===== config.mk =====
export PLATFORM = asap7
export DESIGN_NAME = proc_ctrl_fsm_flat
export DESIGN_NICKNAME = d
export VERILOG_FILES = /design/src/rtl/proc_pkg.sv /design/src/rtl/proc_ctrl_fsm_if.sv /design/src/rtl/dec3to8.sv /design/src/rtl/proc_ctrl_fsm.sv /design/src/flat_wrapper.sv
export SDC_FILE = /design/constraint.sdc
export NUM_CORES = 1
export LEC_CHECK = 0
export BUFFER_PORTS_ARGS = -buffer_cell BUFx4_ASAP7_75t_R
export CORE_MARGIN = 2
export CORE_UTILIZATION = 45
export CORNER = TC
export CTS_CLUSTER_DIAMETER = 20
export DETAILED_ROUTE_END_ITERATION = 8
export GPL_TIMING_DRIVEN = 0
export PLACE_DENSITY = 0.85
export SLEW_MARGIN = 15
export SYNTH_ARGS = -nofsm -noshare
export SYNTH_HDL_FRONTEND = slang
export SYNTH_SLANG_ARGS = --single-unit
export TNS_END_PERCENT = 30

===== constraint.sdc =====
# times in ps, capacitances in fF
create_clock -name Clock -period 430 [get_ports Clock]
set_input_delay 86 -clock Clock [delete_from_list [all_inputs] [get_ports Clock]]
set_output_delay 86 -clock Clock [all_outputs]
set_load 2 [all_outputs]

===== src/rtl/proc_pkg.sv =====
// Shared definitions for the processor control unit: widths, opcodes,
// step encoding and instruction field positions.
package proc_pkg;
  localparam int IR_W   = 9;
  localparam int N_REGS = 8;

  localparam int OP_MSB = 8;
  localparam int OP_LSB = 6;
  localparam int X_MSB  = 5;
  localparam int X_LSB  = 3;
  localparam int Y_MSB  = 2;
  localparam int Y_LSB  = 0;

  localparam logic [2:0] OP_MV  = 3'b000;
  localparam logic [2:0] OP_MVI = 3'b001;
  localparam logic [2:0] OP_ADD = 3'b010;
  localparam logic [2:0] OP_SUB = 3'b011;

  typedef enum logic [1:0] {T0 = 2'd0, T1 = 2'd1, T2 = 2'd2, T3 = 2'd3} state_t;
endpackage


===== src/rtl/proc_ctrl_fsm_if.sv =====
// Control interface between the sequencer (master) and the datapath (slave).
interface proc_ctrl_fsm_if;
  import proc_pkg::*;

  logic              Run;
  logic [IR_W-1:0]   DIN;
  logic [0:N_REGS-1] Rin;
  logic [0:N_REGS-1] Rout;
  logic              DINout;
  logic              Gout;
  logic              Ain;
  logic              Gin;
  logic              AddSub;
  logic              Done;

  modport master (
    input  Run, DIN,
    output Rin, Rout, DINout, Gout, Ain, Gin, AddSub, Done
  );

  modport slave (
    output Run, DIN,
    input  Rin, Rout, DINout, Gout, Ain, Gin, AddSub, Done
  );
endinterface


===== src/rtl/dec3to8.sv =====
// 3-to-8 one-hot decoder with enable; W=000 selects Y[0].
module dec3to8 (
  input  logic [2:0] W,
  input  logic       En,
  output logic [0:7] Y
);
  always_comb begin
    Y = '0;
    if (En) Y[W] = 1'b1;
  end
endmodule


===== src/rtl/proc_ctrl_fsm.sv =====
// Instruction sequencer: fetches IIIXXXYYY on Run in T0, then walks T1..T3
// driving bus selects and load strobes decoded straight from state and IR.
module proc_ctrl_fsm
  import proc_pkg::*;
(
  input  logic             Clock,
  input  logic             Resetn,
  proc_ctrl_fsm_if.master  bus
);
  state_t          state;
  logic [IR_W-1:0] ir;
  logic [2:0]      op, fx, fy, rout_sel;
  logic            is_arith;
  logic            mv_t1, mvi_t1, nop_t1, ar_t1, ar_t2, ar_t3;
  logic            rin_en, rout_en;
  logic [0:7]      rin, rout;

  assign op       = ir[OP_MSB:OP_LSB];
  assign fx       = ir[X_MSB:X_LSB];
  assign fy       = ir[Y_MSB:Y_LSB];
  assign is_arith = (op == OP_ADD) || (op == OP_SUB);

  always_ff @(posedge Clock or negedge Resetn) begin
    if (!Resetn) begin
      state <= T0;
      ir    <= '0;
    end else begin
      case (state)
        T0: if (bus.Run) begin
              ir    <= bus.DIN;
              state <= T1;
            end
        T1:      state <= is_arith ? T2 : T0;
        T2:      state <= T3;
        default: state <= T0;
      endcase
    end
  end

  assign mv_t1  = (state == T1) && (op == OP_MV);
  assign mvi_t1 = (state == T1) && (op == OP_MVI);
  assign nop_t1 = (state == T1) && op[2];
  assign ar_t1  = (state == T1) && is_arith;
  assign ar_t2  = (state == T2) && is_arith;
  assign ar_t3  = (state == T3) && is_arith;

  // Rout sources Y for mv and the second add/sub operand, X otherwise.
  assign rin_en   = mv_t1 | mvi_t1 | ar_t3;
  assign rout_en  = mv_t1 | ar_t1 | ar_t2;
  assign rout_sel = (mv_t1 | ar_t2) ? fy : fx;

  dec3to8 u_dec_rin  (.W(fx),       .En(rin_en),  .Y(rin));
  dec3to8 u_dec_rout (.W(rout_sel), .En(rout_en), .Y(rout));

  assign bus.Rin    = rin;
  assign bus.Rout   = rout;
  assign bus.DINout = mvi_t1;
  assign bus.Gout   = ar_t3;
  assign bus.Ain    = ar_t1;
  assign bus.Gin    = ar_t2;
  assign bus.AddSub = ar_t2 & (op == OP_SUB);
  assign bus.Done   = mv_t1 | mvi_t1 | nop_t1 | ar_t3;
endmodule


===== src/flat_wrapper.sv =====
// flat-port wrapper written by rule: the top's interface ports become plain ports
module proc_ctrl_fsm_flat import proc_pkg::*;
  (Clock, Resetn, bus_Run, bus_DIN, bus_Rin, bus_Rout, bus_DINout, bus_Gout, bus_Ain, bus_Gin, bus_AddSub, bus_Done);
  proc_ctrl_fsm_if bus_i ();
  input  logic Clock;
  input  logic Resetn;
  input wire logic [$bits(bus_i.Run)-1:0] bus_Run;
  input wire logic [$bits(bus_i.DIN)-1:0] bus_DIN;
  output wire logic [$bits(bus_i.Rin)-1:0] bus_Rin;
  output wire logic [$bits(bus_i.Rout)-1:0] bus_Rout;
  output wire logic [$bits(bus_i.DINout)-1:0] bus_DINout;
  output wire logic [$bits(bus_i.Gout)-1:0] bus_Gout;
  output wire logic [$bits(bus_i.Ain)-1:0] bus_Ain;
  output wire logic [$bits(bus_i.Gin)-1:0] bus_Gin;
  output wire logic [$bits(bus_i.AddSub)-1:0] bus_AddSub;
  output wire logic [$bits(bus_i.Done)-1:0] bus_Done;
  assign bus_i.Run = bus_Run;
  assign bus_i.DIN = bus_DIN;
  assign bus_Rin = bus_i.Rin;
  assign bus_Rout = bus_i.Rout;
  assign bus_DINout = bus_i.DINout;
  assign bus_Gout = bus_i.Gout;
  assign bus_Ain = bus_i.Ain;
  assign bus_Gin = bus_i.Gin;
  assign bus_AddSub = bus_i.AddSub;
  assign bus_Done = bus_i.Done;
  proc_ctrl_fsm u_core (.Clock(Clock), .Resetn(Resetn), .bus(bus_i));
endmodule

Word level (Yosys, flattened, before mapping)
Cells that the tools add are included.

Reductions and logical operators: 12. Bitwise logic cells: 10. Equal/unequal tests: 7. Magnitude comparators: 4. Mux-type cells: 10.

Operators by type and width (number): 8-bit 2-to-1 mux (2); 4-bit greater-or-equal comparator (second input constant) (2); 1-bit logical AND (8); 4-bit by 1-bit < comparator with 1-bit output (second input constant) (2); 3-bit NOT with 4-bit output (2); 1-bit OR (7); 1-bit demux with 3-bit select (2); 3-bit by 2-bit equality test with 1-bit output (second input constant) (2); 2-bit case mux with 3 select lines (1); 2-bit equality test (second input constant) (2); 2-bit 2-to-1 mux (2); 3-bit by 1-bit equality test with 1-bit output (second input constant) (1); 3-bit zero test (1); 3-bit 2-to-1 mux (1); 2-bit by 1-bit equality test with 1-bit output (second input constant) (1); 2-bit zero test (1); 1-bit 2-to-1 mux (2); 2-bit inequality test (second input constant) (1); 2-bit AND reduction (1); 1-bit bitwise AND (1); 1-bit logical OR (1).

Word-level logic and storage cells: 45. Output and inout port bits: 22. Bits of input ports: 12. Register bits: 11.

Depth between registers and ports, before layout
Gate-level depths: netlist of the first run.

Depth in word-level cells: 11. Gate-level depth with buffers: 6. Mapped depth without buffers: 4.

By module
From an unflattened synthesis of the first run, not the netlist that was laid out.

Cell total of the unflattened synthesis: 91. Area, all modules: 11.664 um^2.

By module, submodules not included: proc_ctrl_fsm (cells each 67, area an instance 9.331 um^2, sequential area each 4.170 um^2, times used 1); dec3to8 (cells each 12, area an instance 1.166 um^2, sequential area each 0.000 um^2, times used 2).

Worst setup path after synthesis of the first run
OpenSTA, ideal clock, no wires.

Path kind: flip-flop to output port. From: register u_core.ir[7]. To: output port bus_Rin[0]. Stages on the path, launching flop included: 7. Setup slack: 141.4 ps. Buffers on the path: 2. Arrival time: 202.6 ps. Data required time: 344.0 ps. Path through: DFFASRHQNx1 > BUFx6f > XOR2x1 > OR3x1 > OR2x2 > BUFx6f > NOR3x1.

Cells in the longest elaborated chain, start to end: 5. Elaborated cells between the ends (all ways): 11. Classes of those cells: 3 x eq/ne; 1 x mux; 2 x bitwise; 5 x reduce/logical.

RTL lines: start: declaration (line proc_ctrl_fsm.sv:11) `logic [IR_W-1:0] ir;`; start signal: assignment (line proc_ctrl_fsm.sv:30) `ir <= bus.DIN;`; 3-bit by 1-bit equality test with 1-bit output (tied with other cells) (line proc_ctrl_fsm.sv:41) `assign mvi_t1 = (state == T1) && (op == OP_MVI);`; 1-bit logical AND (tied with other cells) (line proc_ctrl_fsm.sv:41); 1-bit OR or 1-bit logical AND (tied branches) (line proc_ctrl_fsm.sv:48, proc_ctrl_fsm.sv:45); 1-bit OR (*) (line proc_ctrl_fsm.sv:48) `assign rin_en = mv_t1 | mvi_t1 | ar_t3;`; 8-bit 2-to-1 mux (*) (line dec3to8.sv:9) `if (En) Y[W] = 1'b1;`; end: declaration (line flat_wrapper.sv:9) `output wire logic [$bits(bus_i.Rin)-1:0] bus_Rin;`.

Mark *: on every way between the ends. The rest lies on a longest branch, timed or not.

Worst setup path after layout of the first run
From: register u_core.state[1]. To: output port bus_Rout[5].

Cells in the longest elaborated chain, start to end: 10. Elaborated cells between the ends (all ways): 16. Classes of those cells: 2 x order compare; 2 x eq/ne; 4 x mux; 4 x bitwise; 4 x reduce/logical.

RTL lines: start: declaration (line proc_ctrl_fsm.sv:10) `state_t state;`; start signal: assignment (line proc_ctrl_fsm.sv:33) `T1: state <= is_arith ? T2 : T0;`; 2-bit by 1-bit equality test with 1-bit output or 2-bit equality test (tied branches) (line proc_ctrl_fsm.sv:40, proc_ctrl_fsm.sv:43, proc_ctrl_fsm.sv:44); 1-bit logical AND (on tied branches) (line proc_ctrl_fsm.sv:40, proc_ctrl_fsm.sv:44); 1-bit OR (line proc_ctrl_fsm.sv:50) `assign rout_sel = (mv_t1 | ar_t2) ? fy : fx;`; 3-bit 2-to-1 mux (line proc_ctrl_fsm.sv:50); 3-bit NOT with 4-bit output (implied by the code) (line dec3to8.sv:9); 4-bit greater-or-equal comparator (implied by the code) or 4-bit by 1-bit < comparator with 1-bit output (tied branches) (line dec3to8.sv:9); 1-bit logical AND (implied by the code) (line dec3to8.sv:9); 1-bit 2-to-1 mux (implied by the code) (line dec3to8.sv:9); 1-bit demux with 3-bit select (line dec3to8.sv:9); 8-bit 2-to-1 mux (*) (line dec3to8.sv:9); end: declaration (line flat_wrapper.sv:10) `output wire logic [$bits(bus_i.Rout)-1:0] bus_Rout;`.

Marks and branches as above.

==> impl_results.md, run 1 <==
- Largest family of logic cells by synthesized area: simple AND/OR/NAND/NOR gates
- Net Sw Power: 97.8 uW
- First-pass GRT wire length: 451 um
- Hold buffer count at CTS: 0
- Share of post-route cells with drive strength above 1: 0.487
- DRC: 0
- VDD IR-drop max: 5120 uV
- Vias in the first global route: 1,005
- Power Density: 12,400 nW/um2
- Buf/Inv on CP: 3
- Post-CTS setup buffer count: 0
- Comb pwr share: 0.644
- CP Launch Type: flop
- CP Class: reg2out
- Cell leakage power: 16.7 nW
- M3 WL post-DR: 141 um
- FF-to-FF path depth: 6
- Height of the die: 9.41 um
- Internal power: 130 uW
- H-tree levels: 1
- Seq pwr share: 0.275
- CP top delay family: buffers and inverters
- RePlAce Congestion: 0.469
- RSZ-0062 raised after global routing: false
- Layout overhead on the synthesized area: 39.5%
- Worst skew pair latency: 38 ps
- Top-area cell type share of the netlist area: 0.316
- Max Fclk: 2730 MHz
- Crit. End Element: primary output
- Final Hold Fails: 0
- WL per Instance: 1.43 um
- Synthesized instance count: 105
- Pre-antenna DRT Iters: 2
- Post-synthesis adder-cell area fraction: 0
- Antenna cell count: 0
- Flops & latches, synth: 11
- Top_reg_cell synth: DFFASRHQNx1
- Placed Area: 18.1 um2
- Slew Limit Fails: 0
- Clock-pin slew on the worst setup and hold paths: 19 ps
- Core Area: 27.4 um2
- Worst EP arrival: 280 ps
- TritonCTS clock tree: built
- Port Buffers: 33
- Total wire length: 271 um
- Post-Route Skew: 2.08 ps
- Post-synthesis compound-gate area fraction: 0.206
- Period utilization: 0.852
- Slowest cell delay on critical path: 66 ps
- Via count: 1,048
- TritonCTS Buffers: 3
- Mapped cell area: 13.2 um2
- XOR/XNOR Fraction of Synth Area: 0.0254
- Distinct cells, synth: 25
- Row count: 19
- Max-Cap Viols: 0
- Routed length on M2: 91 um
- Status: complete, no violations
- Crit-path slowest cell: DFFASRHQNx1
- Clock share of power: 0.081
- Reg2reg start: u_core.state[1]
- Ys Warns: 1
- Root Buffer: BUFx2
- Simple-gate share of the synthesized area: 0.340
- Yosys top cell by area: DFFASRHQNx1
- CP Depth: 6
- Switch share: 0.429
- Crit Path Max Fanout: 10
- Crit-path cells: BUFx3 -> INVx2 -> OR4x1 -> AND4x1 -> OA21x2 -> BUFx4
- Final Setup Violations: 0
- Slew HR: 0.827
- Final min period: 366 ps
- Largest net degree at the start of global routing: 12
- Final non-filler cell area: 18.4 um2
- Initial DRC Count: 6
- Resized Gates After CTS: 0
- Ys async rst share: 1.00
- Post-DRT Antenna Nets: 0
- Syn Area/Cell: 0.126 um2
- Worst hold path class: in2async
- Slew @ Worst Pin: 55.4 ps
- Die width: 9.41 um
- Vias per inst: 5.52
- Critical Path RT: 344 ps
- Post-Route Setup TNS: 0 ps
- Worst setup path start: u_core.state[1]
- Layout Nets: 165
- Ranking of synthesized cells by area: DFFASRHQNx1 (32%), OA21x2 (7.7%), NOR2x1 (6.6%)
- DP Wirelength: 245 um
- IO Pins: 34
- Clk sinks: 11
- Wire length on M4: 23 um
- All-layer global routing usage: 0.0379
- Sequential share of the synthesized area: 0.316
- CTS Buffer Depth: 2
- Die footprint: 88.6 um2
- Starting Density: 0.481
- GR Overflow Total: 0
==> state kept, by name, indices dropped and copies added, names as in the netlist <==
signal        count
u_core.state      2
u_core.ir         9
==> final timing paths <==
kind | endpoint | slack, ps
min | u_core.state[0] | 44
min in group Clock | u_core.ir[1] | 74
max in group asynchronous | u_core.ir[7] | 371
max reg2reg | u_core.ir[4] | 199
min reg2reg | u_core.state[0] | 85
max | bus_Rout[5] | 64
==> metal layers <==
metal	share of wire	global-route usage
M6	0	0
M4	0.085	0.0147
M2	0.34	0.0743
M5	0.052	0.0139
M3	0.52	0.0804
M7	0	0
==> per-stage QoR <==
stage	cells	worst slack [ps]	power, mW	utilization	hold slack (ps)
global placement	186	110	0.208	0.660	84.5
global route	190	54.7	0.238	0.670	42.1
detailed placement	186	109	0.211	0.660	85.9
finish	190	63.8	0.228	0.670	44.2
floorplan	115	141	0.180	-	64.8
CTS	190	64.0	0.229	0.670	44.2
==> power groups by stage <==
stage          Combinational [mW]  Clock (mW)  Sequential, mW
2_1_floorplan               0.119           0          0.0613
3_3_place_gp                0.145           0          0.0627
3_5_place_dp                0.147           0          0.0634
4_1_cts                     0.148      0.0187          0.0627
5_1_grt                     0.154      0.0197          0.0636
6_report                    0.147      0.0184          0.0626
==> logic make-up (layout without fill, tap and decap cells) <==
kind of cell / after synthesis / after routing
DFF: 11 / 11
and+or+nand+nor: 45 / 45
AOI/OAI and AO/OA: 25 / 25
xor gates and xnor gates: 2 / 2
other: 1 / 11
buffers and inverters: 21 / 58
==> layout make-up <==
type | instances | area, um2
timing repair buffer | 33 | 3.37
sequential | 11 | 4.17
inverter | 13 | 0.598
fill | 157 | 9.04
clock buffer | 4 | 0.292
multi-input combinational | 72 | 7.52
buffer | 8 | 0.846
tie | 11 | 0.481
tap | 38 | 1.11
==> Yosys cell counts, types with 2 or more instances <==
library cell   n
DFFASRHQNx1   11
INVx1         11
NOR2x1        10
OA21x2        10
AO21x1         9
AND2x2         7
AND3x1         7
AND4x1         7
NOR3x1         4
OA211x2        4
AND4x2         2
AND5x1         2
BUFx2          2
BUFx3          2
BUFx4f         2
BUFx6f         2
INVx2          2
OA31x2         2
OR3x1          2
OR4x1          2
==> layout by cell type, fill, tap and decap left out <==
cell / n
OR2x2: 1
OR4x1: 2
BUFx6f: 2
AO21x1: 9
AND3x1: 7
INVx2: 2
OA21x2: 10
DFFASRHQNx1: 11
XOR2x1: 1
OR3x1: 2
BUFx2: 6
AND4x1: 7
XNOR2x2: 1
INVx1: 11
AND4x2: 2
AND2x2: 7
NOR3x1: 4
BUFx4f: 2
TIEHIx1: 11
NAND2x1: 1
NOR2x1: 10
AND5x1: 2
OA31x2: 2
BUFx3: 2
OA211x2: 4
BUFx4: 33
Power figures use the tool's default switching activity.
==> run 2: changes to the inputs <==
Settings changed: PLACE_DENSITY 0.85 to not set, PLACE_DENSITY_LB_ADDON set to 0.12.
==> run 2 against run 1 <==
Against the previous run: final cell count is the same; utilization unchanged; routed wire length grew 3.3%; final area stayed put; largest cell class unchanged.
==> impl_results.md, run 2 (synthesis results as in run 1) <==
- Status: complete, no violations
- CP Class: reg2out
- Total chip power: 228 uW
- Post-DRT Antenna Nets: 0
- Final non-filler cell area: 18.4 um2
- Hold buffer count at CTS: 0
- Clock-pin slew on the worst setup and hold paths: 19 ps
- Worst setup margin: 59.7 ps
- Vias in the first global route: 1,039
- Root Buffer: BUFx2
- Clk sinks: 11
- Final Setup Violations: 0
- Number of flip-flops in the largest register: 9
- Largest net degree at the start of global routing: 12
- Pre-antenna DRT Iters: 2
- CTS Buffer Depth: 2
- TritonCTS clock tree: built
- GR Overflow Total: 0
- Post-CTS setup buffer count: 0
- Starting Density: 0.481
- Worst skew pair latency: 39 ps
- Vias per inst: 5.58
- Slew HR: 0.822
- Seq pwr share: 0.273
- Die footprint: 88.6 um2
- Power Density: 12,400 nW/um2
- Net Sw Power: 98.0 uW
- Layout overhead on the synthesized area: 39.5%
- Biggest regs: u_core.ir: 9 flops, u_core.state: 2 flops
- Slew @ Worst Pin: 56.9 ps
- Crit. End Element: primary output
- Worst hold path class: in2async
- First-pass GRT wire length: 470 um
- IO Pins: 34
- WL per Instance: 1.47 um
- Max-Cap Viols: 0
- Register bank with the most flops: u_core.ir
- Share of post-route cells with drive strength above 1: 0.487
- GR Util M2: 0.0822
- Pre-CTS setup slack: 108 ps
- Slowest cell delay on critical path: 66 ps
- Final min period: 370 ps
- TritonCTS Buffers: 3
- Slew Limit Fails: 0
- All-layer global routing usage: 0.0404
- Via count: 1,060
- Antenna cell count: 0
- Die width: 9.41 um
- Post-Route Setup TNS: 0 ps
- Global Route M4 Usage: 0.0193
- RePlAce Congestion: 0.491
- Worst EP arrival: 284 ps
- Clock share of power: 0.082
- VDD IR-drop max: 4660 uV
- Row count: 19
- DP Wirelength: 248 um
- Crit-path slowest cell: DFFASRHQNx1
- DRC: 0
- Final Hold Fails: 0
- Port Buffers: 33
- Initial DRC Count: 14
- GR peak layer: M2
- Placed Area: 18.1 um2
- Hold WS: 43.4 ps
- Period utilization: 0.861
- Cell leakage power: 16.7 nW
- Critical Path RT: 344 ps
- Most frequent cells in the layout: BUFx4 (33), INVx1 (11), DFFASRHQNx1 (11), TIEHIx1 (11)
- Height of the die: 9.41 um
- H-tree levels: 1
- RSZ-0062 raised after global routing: false
- Total wire length: 280 um
- Max Fclk: 2700 MHz
- Comb pwr share: 0.645
- Crit Path Max Fanout: 10
- Layout Nets: 165
- Internal power: 130 uW
- Post-Route Skew: 2.01 ps
- Crit-path cells: BUFx3 -> INVx2 -> OR4x1 -> AND4x1 -> OA21x2 -> BUFx4
- Switch share: 0.430
- Core Area: 27.4 um2
- Commonest non-fill, non-tap cell in the layout: BUFx4
- Resized Gates After CTS: 0
- CP top delay family: simple AND/OR/NAND/NOR gates
- Buf/Inv on CP: 3
- GR Util M3: 0.0776
- CP Launch Type: flop
run 2: metal layers:
layer / vias up / wire, um
M6: 0 / 0
M3: 57 / 132
M5: 0 / 13
M2: 536 / 108
M7: - / 0
M4: 21 / 26
M1: 446 / -
run 2: path summary, 6_finish.rpt:
path / cells after the start / startpoint / endpoint / slack (ps)
max: 6 / u_core.state[1] / bus_Rout[4] / 60
min: 1 / Resetn / u_core.state[1] / 43
max reg2reg: 6 / u_core.state[1] / u_core.ir[4] / 198
min reg2reg: 2 / u_core.ir[1] / u_core.ir[1] / 83
max in group asynchronous: 1 / Resetn / u_core.ir[7] / 372
min in group Clock: 2 / bus_DIN[1] / u_core.ir[1] / 72
run 2: power by group through the flow:
stage	registers (mW)	clock network, mW	logic [mW]
after CTS	0.0622	0.0190	0.148
after global routing	0.0633	0.0202	0.155
after global placement	0.0626	0	0.146
after floorplan	0.0613	0	0.119
final	0.0622	0.0188	0.147
after detailed placement	0.0631	0	0.147
run 2: per-stage QoR:
stage | util | std cells
final | 0.670 | 190
after detailed placement | 0.660 | 186
after CTS | 0.670 | 190
after floorplan | - | 115
after global routing | 0.670 | 190
after global placement | 0.660 | 186
run 2: cell type report:
type                    instances  area (um2)
fillers                       166        9.04
multi-input cells              72        7.52
flip-flops and latches         11        4.17
repair buffers                 33        3.37
well taps                      38        1.11
plain buffers                   8       0.846
inverters                      13       0.598
tie cells                      11       0.481
clock buffers                   4       0.292
